===== src/rtl/bcd_cascade_counter_pkg.sv =====
// Shared types and constants for the BCD cascade counter.
// Latency: n/a (types, constants and a combinational helper only).
// Backpressure: n/a.
//
// Contents: bcd_digit_t (one BCD nibble), BCD_MAX / BCD_MIN terminal values,
// bcd_clamp() which forces any non-decimal nibble to BCD_MAX.
package bcd_cnt_pkg;

    typedef logic [3:0] bcd_digit_t;

    localparam bcd_digit_t BCD_MAX = 4'd9;
    localparam bcd_digit_t BCD_MIN = 4'd0;

    // Non-decimal nibbles (A..F) saturate to 9 so a digit register never
    // holds an illegal BCD code.
    function automatic bcd_digit_t bcd_clamp(input bcd_digit_t d);
        return (d > BCD_MAX) ? BCD_MAX : d;
    endfunction

endpackage


===== src/rtl/bcd_cascade_counter_if.sv =====
// Control/data bundle between a counter user and bcd_cascade_counter.
// Latency: n/a (wires only).
// Backpressure: none; enable/load are plain strobes, done feeds downstream enables.
//
// master: drives enable, up, load, load_val; observes count, done, load_err.
// slave : the counter itself.
interface bcd_cascade_counter_if #(
    parameter int DIGITS = 3
);
    logic                  enable;
    logic                  up;
    logic                  load;
    logic [4*DIGITS-1:0]   load_val;
    logic [4*DIGITS-1:0]   count;
    logic                  done;
    logic                  load_err;

    modport master (
        output enable, up, load, load_val,
        input  count, done, load_err
    );

    modport slave (
        input  enable, up, load, load_val,
        output count, done, load_err
    );
endinterface


===== src/rtl/bcd_cascade_counter_digit.sv =====
// One registered BCD digit (0..9) with up/down step, parallel load and terminal detect.
// Latency: q updates 1 cycle after en/ld; term is combinational from q and up.
// Backpressure: none; the digit steps on every edge where en is high.
//
// Ports: clk, reset (sync, active high), en (step enable), up (direction),
//        ld / ld_val (parallel load, ld_val already clamped), q (digit value),
//        term (q is 9 when counting up, 0 when counting down).
module bcd_digit
    import bcd_cnt_pkg::*;
(
    input  logic       clk,
    input  logic       reset,
    input  logic       en,
    input  logic       up,
    input  logic       ld,
    input  bcd_digit_t ld_val,
    output bcd_digit_t q,
    output logic       term
);

    assign term = up ? (q == BCD_MAX) : (q == BCD_MIN);

    always_ff @(posedge clk) begin
        if (reset) begin
            q <= BCD_MIN;
        end else if (ld) begin
            q <= ld_val;
        end else if (en) begin
            if (up) begin
                q <= term ? BCD_MIN : q + 4'd1;
            end else begin
                q <= term ? BCD_MAX : q - 4'd1;
            end
        end
    end

endmodule


===== src/rtl/bcd_cascade_counter.sv =====
// N-digit BCD up/down counter built from a ripple-enable chain of bcd_digit stages.
// Latency: count and load_err update 1 cycle after the edge; done is combinational.
// Backpressure: none; with WRAP=0 the counter holds at terminal while enable stays high.
//
// Ports: clk, reset (sync, active high), bus (slave modport): enable, up, load,
//        load_val, count, done, load_err.
// Build option: define BCD_CASCADE_LOAD_EN to enable parallel load and load_err;
//        otherwise load/load_val are ignored and load_err is tied low.
module bcd_cascade_counter
    import bcd_cnt_pkg::*;
#(
    parameter int DIGITS = 3,
    parameter bit WRAP   = 1'b1
) (
    input  logic                   clk,
    input  logic                   reset,
    bcd_cascade_counter_if.slave   bus
);

    // chain[i] = enable AND every digit below i is terminal; chain[DIGITS] is done.
    logic [DIGITS:0]     chain;
    logic [DIGITS-1:0]   term;
    logic                hold;
    logic                ld;
    bcd_digit_t          q      [DIGITS];
    bcd_digit_t          ld_val [DIGITS];
    logic [4*DIGITS-1:0] count_w;

    assign chain[0] = bus.enable;
    assign bus.done = chain[DIGITS];

    // Saturating build: once the whole counter is terminal, freeze every digit.
    assign hold = (WRAP == 1'b0) && chain[DIGITS];

`ifdef BCD_CASCADE_LOAD_EN
    logic [DIGITS-1:0] bad;
    logic              load_err_q;

    assign ld = bus.load;

    always_ff @(posedge clk) begin
        if (reset) begin
            load_err_q <= 1'b0;
        end else begin
            load_err_q <= bus.load && (|bad);
        end
    end

    assign bus.load_err = load_err_q;
`else
    logic unused_load;

    assign unused_load  = ^{bus.load, bus.load_val};
    assign ld           = 1'b0;
    assign bus.load_err = 1'b0;
`endif

    genvar i;
    generate
        for (i = 0; i < DIGITS; i++) begin : g_digit
            assign chain[i+1] = chain[i] & term[i];

`ifdef BCD_CASCADE_LOAD_EN
            assign bad[i]    = bus.load_val[4*i +: 4] > BCD_MAX;
            assign ld_val[i] = bcd_clamp(bus.load_val[4*i +: 4]);
`else
            assign ld_val[i] = BCD_MIN;
`endif

            bcd_digit u_digit (
                .clk    (clk),
                .reset  (reset),
                .en     (chain[i] & ~hold),
                .up     (bus.up),
                .ld     (ld),
                .ld_val (ld_val[i]),
                .q      (q[i]),
                .term   (term[i])
            );
        end
    endgenerate

    always_comb begin
        count_w = '0;
        for (int d = 0; d < DIGITS; d++) begin
            count_w[4*d +: 4] = q[d];
        end
    end

    assign bus.count = count_w;

endmodule


===== src/flat_wrapper.sv =====
// flat-port wrapper written by rule: the top's interface ports become plain ports
module bcd_cascade_counter_flat import bcd_cnt_pkg::*;
#(
    parameter int DIGITS = 3,
    parameter bit WRAP   = 1'b1
)
  (clk, reset, bus_enable, bus_up, bus_load, bus_load_val, bus_count, bus_done, bus_load_err);
  bcd_cascade_counter_if #(.DIGITS(DIGITS)) bus_i ();
  input  logic clk;
  input  logic reset;
  input wire logic [$bits(bus_i.enable)-1:0] bus_enable;
  input wire logic [$bits(bus_i.up)-1:0] bus_up;
  input wire logic [$bits(bus_i.load)-1:0] bus_load;
  input wire logic [$bits(bus_i.load_val)-1:0] bus_load_val;
  output wire logic [$bits(bus_i.count)-1:0] bus_count;
  output wire logic [$bits(bus_i.done)-1:0] bus_done;
  output wire logic [$bits(bus_i.load_err)-1:0] bus_load_err;
  assign bus_i.enable = bus_enable;
  assign bus_i.up = bus_up;
  assign bus_i.load = bus_load;
  assign bus_i.load_val = bus_load_val;
  assign bus_count = bus_i.count;
  assign bus_done = bus_i.done;
  assign bus_load_err = bus_i.load_err;
  bcd_cascade_counter #(.DIGITS(DIGITS), .WRAP(WRAP)) u_core (.clk(clk), .reset(reset), .bus(bus_i));
endmodule

===== config.mk =====
export PLATFORM = ihp-sg13g2
export DESIGN_NAME = bcd_cascade_counter_flat
export DESIGN_NICKNAME = d
export VERILOG_FILES = /design/src/rtl/bcd_cascade_counter_pkg.sv /design/src/rtl/bcd_cascade_counter_if.sv /design/src/rtl/bcd_cascade_counter_digit.sv /design/src/rtl/bcd_cascade_counter.sv /design/src/flat_wrapper.sv
export SDC_FILE = /design/constraint.sdc
export NUM_CORES = 1
export LEC_CHECK = 0
export ABC_AREA = 1
export BUFFER_PORTS_ARGS = -buffer_cell sg13g2_buf_2
export CORE_AREA = 22 22 85 88
export CTS_BUF_LIST = sg13g2_buf_16
export DETAILED_ROUTE_END_ITERATION = 10
export DIE_AREA = 0 0 107 110
export PLACE_DENSITY = 0.73
export SLEW_MARGIN = 20
export SYNTH_ARGS = -nofsm -noshare
export SYNTH_HDL_FRONTEND = slang
export SYNTH_HIERARCHICAL = 1
export SYNTH_SLANG_ARGS = --single-unit
export TNS_END_PERCENT = 10

===== constraint.sdc =====
create_clock -name clk -period 3.4 [get_ports clk]
set_clock_uncertainty 0.05 [all_clocks]
set_input_delay 0.68 -clock clk [delete_from_list [all_inputs] [get_ports clk]]
set_output_delay 0.68 -clock clk [all_outputs]
set_load 0.05 [all_outputs]

# ---- Yosys cells after proc, flatten, opt, wreduce, memory -nomap -nowiden
# Cells that the tools add are included.
dict set report classes {
  n_bitwise 3
  n_addsub 6
  n_eq_ne 3
  n_reduce_logical 3
  n_mux 12
}
# operator n
set ops {}
lappend ops {{4-bit 2-to-1 mux} 9}
lappend ops {{4-bit by 1-bit adder with 4-bit output, second input constant} 3}
lappend ops {{4-bit == test, second input constant} 3}
lappend ops {{4-bit zero test} 3}
lappend ops {{4-bit by 1-bit subtractor with 4-bit output, second input constant} 3}
lappend ops {{1-bit bitwise AND} 3}
lappend ops {{1-bit 2-to-1 mux} 3}
dict set report totals {
  ff_bits 12
  inputBits 17
  out_inout_bits 14
  elab_cells 30
}

# ---- Depth between registers and ports, before layout
dict set report logic_depth {
  ltp_word 5
  mapped_depth 10
}

# ---- Cells and area by module
# Netlist, hierarchy kept.
# module area_each_um2 seq_area_each_um2 instances cells_each
set by_module_without_submodules {}
lappend by_module_without_submodules {bcd_digit 604.1 196.0 3 54}
lappend by_module_without_submodules {bcd_cascade_counter 65.3 0.0 1 8}

# ---- Worst setup path after synthesis
# Ideal clock, no wire load.
dict set report synth_path {
  kind {in2out}
  startpoint {input bus_up}
  endpoint {output bus_done}
  path_stages 5
  arrival_time_ns 1.275
  path_slack_ns 1.395
  path_cell_list {inv_1 nand2_1 o21ai_1 nand2_2 nor3_2}
}
dict set report synth_via {
  elab_chain_len 4
  word_cells_on_any_way 6
  cone_classes {mux: 3; bitwise: 3}
}
# element line_no
set synth_rtl {}
lappend synth_rtl {{start: declaration} flat_wrapper.sv:12} ;# input wire logic [$bits(bus_i.up)-1:0] bus_up;
lappend synth_rtl {{1-bit 2-to-1 mux} bcd_cascade_counter_digit.sv:21} ;# assign term = up ? (q == BCD_MAX) : (q == BCD_MIN);
lappend synth_rtl {{via u_core.term[0]} bcd_cascade_counter.sv:22} ;# logic [DIGITS-1:0] term;
lappend synth_rtl {{1-bit bitwise AND (3 in series)} bcd_cascade_counter.sv:61} ;# assign chain[i+1] = chain[i] & term[i];
lappend synth_rtl {{end: declaration} flat_wrapper.sv:16} ;# output wire logic [$bits(bus_i.done)-1:0] bus_done;
# The timed path passes the listed nets, and every way through them passes these cells.

# ---- Final worst setup path
dict set report layout_path {
  startpoint {input bus_up}
  endpoint {output bus_done}
}
dict set report layout_via {
  word_cells_on_any_way 6
  cone_classes {mux: 3; bitwise: 3}
}
# element line_no
set layout_rtl {}
lappend layout_rtl {{1-bit 2-to-1 mux} bcd_cascade_counter_digit.sv:21}
lappend layout_rtl {{via u_core.term[1]} bcd_cascade_counter.sv:22}
lappend layout_rtl {{1-bit bitwise AND (2 in series)} bcd_cascade_counter.sv:61}
# The timed path passes the listed nets, and every way through them passes these cells.

==> impl_metrics.csv <==
group,metric,value,unit
yosys,synth_cell_type_count,16,
yosys,ys_top_cells_by_area,"dfrbpq_1, nand2_1, a21oi_1, nand3_1, inv_1",
clock_network,holdBufCountCts,0,
critical_path,crit_family,"buffers and inverters",
hold_path,hp-start,"u_core/g_digit[1].u_digit/q[3]",
die,chipHeight,110,um
detailed_routing,wl_per_cell,16.08,um
timing,slew_violations,0,
clock_network,htree_levels,1,
global_routing,antenna_found_initial,0,
placed_design,place_ws,1060,ps
global_routing,grt_max_degree,9,
detailed_routing,route.metal4.wl,155,um
timing,hold_viol_final,0,
timing,fmax,0.4277,GHz
placed_design,gp_congestion,0.4719,
detailed_routing,routed_wirelength,3731,um
placed_design,post_dp_cell_area,2335,um^2
yosys,synthDominantCellAreaShare,31.31,%
hold_path,worstHoldPathCells,2,
die,num_tap_cells,0,
critical_path,critPathLaunch,"bus_up",
final_layout,area_growth,31.59,%
placed_design,placedCellCount,229,
clock_network,cts.clk_slew.worst_paths,20,ps
critical_path,reg2reg_from,"u_core/g_digit[0].u_digit/q[0]",
yosys,synth_area_leader_cell,"dfrbpq_1",
pwr,p_total,0.4653,mW
clock_network,cts_tree,"done",
final_layout,top_register,"u_core/g_digit.u_digit/q",
timing,timing_worst_slew_pin_value,247.2,ps
die,initial_core_util,46.48,%
die,ios,31,
clock_network,clock_sinks,12,
timing,timing.final.ws_setup,1062,ps
critical_path,cp.depth,8,
yosys,synth_common_cells,"nand2_1, inv_1, a21oi_1, nand3_1, dfrbpq_1",
critical_path,path_class,"primary input to output port",
critical_path,crit_arrival,1610,ps
final_layout,drive_gt1_share,12.93,%
timing,period_minus_slack,2338,ps
detailed_routing,wl_metal2,2065,um
detailed_routing,drt_iter0_drc,54,
critical_path,critPathBufInv,5,
critical_path,worst_setup_path_end_kind,"output port",
clock_network,clock_latency,120,ps
critical_path,start_kind,"primary input",
critical_path,rr_worst_depth,8,
clock_network,ctsResizeCount,0,
timing,drv_fanout,0,
global_routing,grt-ovfl-total,0,
critical_path,critPathRequiredTime,2670,ps
global_routing,first_global_vias,1110,
outcome,outcome,"finished, final reports clean",
timing,finalCritPeriodShare,68.77,%
hold_path,hold_class,"flip-flop to flip-flop",
yosys,avgSynthCellArea,11.05,um^2
final_layout,largest_reg_flops,12,
final_layout,final_cell_area,2471,um^2
pwr,power_leakage,103.9,nW
yosys,yosysWarnings,7,
final_layout,fin_cells,232,
timing,slew_headroom,90.14,%
timing,setup_viol,0,
clock_network,cts_inserted_buffers,3,
critical_path,slowest_delay,170,ps
yosys,syn_area,1878,um^2
detailed_routing,antenna_left,0,
yosys,synthFlopType,"dfrbpq_1",
clock_network,cts_setup_buffers,0,
yosys,post_synth_inst_count,170,
timing,setup_tns,0,ps
pwr,ir_worst_vdd,0.003300,V
timing,rsz0062_at_grt,"no",
yosys,synth_seq_cells,12,
die,die_w,107,um
final_layout,final_nets,251,
placed_design,dpl.hpwl,2925,um
die,dieArea,11770,um^2
critical_path,crit_chain,"buf_2, buf_1, inv_1, nand2_1, o21ai_1, inv_1, nor3_2, buf_2",
detailed_routing,drtPass1Iterations,4,
detailed_routing,wl_metal3,1509,um
flow_run,cap_violations,0,
global_routing,grt_pass1_wl,6120,um
critical_path,worst_path_max_delay_cell,"buf_2",
clock_network,clockBufferDepth,2,
pwr,p_per_area,188.3,nW/um^2
die,coreArea,4041,um^2
final_layout,largestRegisters,"u_core/g_digit.u_digit/q (12)",
detailed_routing,routed-via-count,1150,
yosys,synth_seq_area_share,31.31,%
yosys,synth.most_common_cell,"nand2_1",
final_layout,antenna_cells,0,
placed_design,portBuffers,16,
detailed_routing,drcViolationCount,0,
die,rows,17,
detailed_routing,vias_per_cell,4.957,
global_routing,grt_usage,4.771,%
clock_network,clockRootBuffer,"buf_16",
critical_path,cp_max_fo,8,
## where the power goes
group          switching (mW)  internal, mW
clock                  0.0433         0.128
combinational          0.0550        0.0250
sequential             0.0108         0.203
total                   0.109         0.356
## final timing paths
kind                                                        to  slack (ps)
worst max-delay path                                  bus_done        1060
worst min-delay path            u_core/g_digit[1].u_digit/q[3]         320
worst min register to register  u_core/g_digit[1].u_digit/q[3]         320
worst max register to register  u_core/g_digit[2].u_digit/q[2]        2070
## metal layers
layer	part of all wire, %	vias to the layer above	GRT usage (%)
Metal1	-	643	-
Metal2	55	471	12.38
Metal5	0	-	0
Metal3	40	36	7.006
Metal4	4.2	0	0.3268
## kinds of logic (layout without fill, tap and decap cells)
| family | count (synthesis) | count (layout) | share of synthesized area [%] |
|---|---|---|---|
| other cells | 4 | 46 | 1.546 |
| flops | 12 | 12 | 31.31 |
| buf+inv | 28 | 48 | 8.214 |
| compound gates | 36 | 36 | 18.25 |
| simple gates | 87 | 87 | 38.36 |
| xor+xnor | 3 | 3 | 2.319 |
## cell usage in the layout, fill, tap and decap left out, drive strengths merged
cell,n
nand3,21
a22oi,9
nand2,46
dfrbpq,12
nor2,16
buf,21
tiehi,12
o21ai,6
inv,27
nor3,1
tielo,34
a21oi,21
nor2b,3
xnor2,3
## stage by stage
stage          hold WS, ps  util [%]
2_1_floorplan        404.3         -
3_3_place_gp         298.1     57.79
3_5_place_dp         307.6     57.79
4_1_cts              314.9     61.16
5_1_grt              342.4     61.16
6_report             318.0     61.16
## worst reg2reg max path: cells and delay by family, from the launching register on
| family | cells | stage delay (ps) |
|---|---|---|
| flip-flops | 1 | 240 |
| AND/OR/NAND/NOR | 6 | 690 |
| AO/OA/AOI/OAI | 2 | 240 |
## layout make-up
| cell class | count | area, um^2 |
|---|---|---|
| multi-input combinational | 126 | 1107 |
| tie | 46 | 333.8 |
| fill | 249 | 1569 |
| clock buffer | 3 | 136.1 |
| timing repair buffer | 18 | 159.7 |
| sequential | 12 | 587.9 |
| inverter | 27 | 147.0 |
Power figures use the tool's default switching activity.
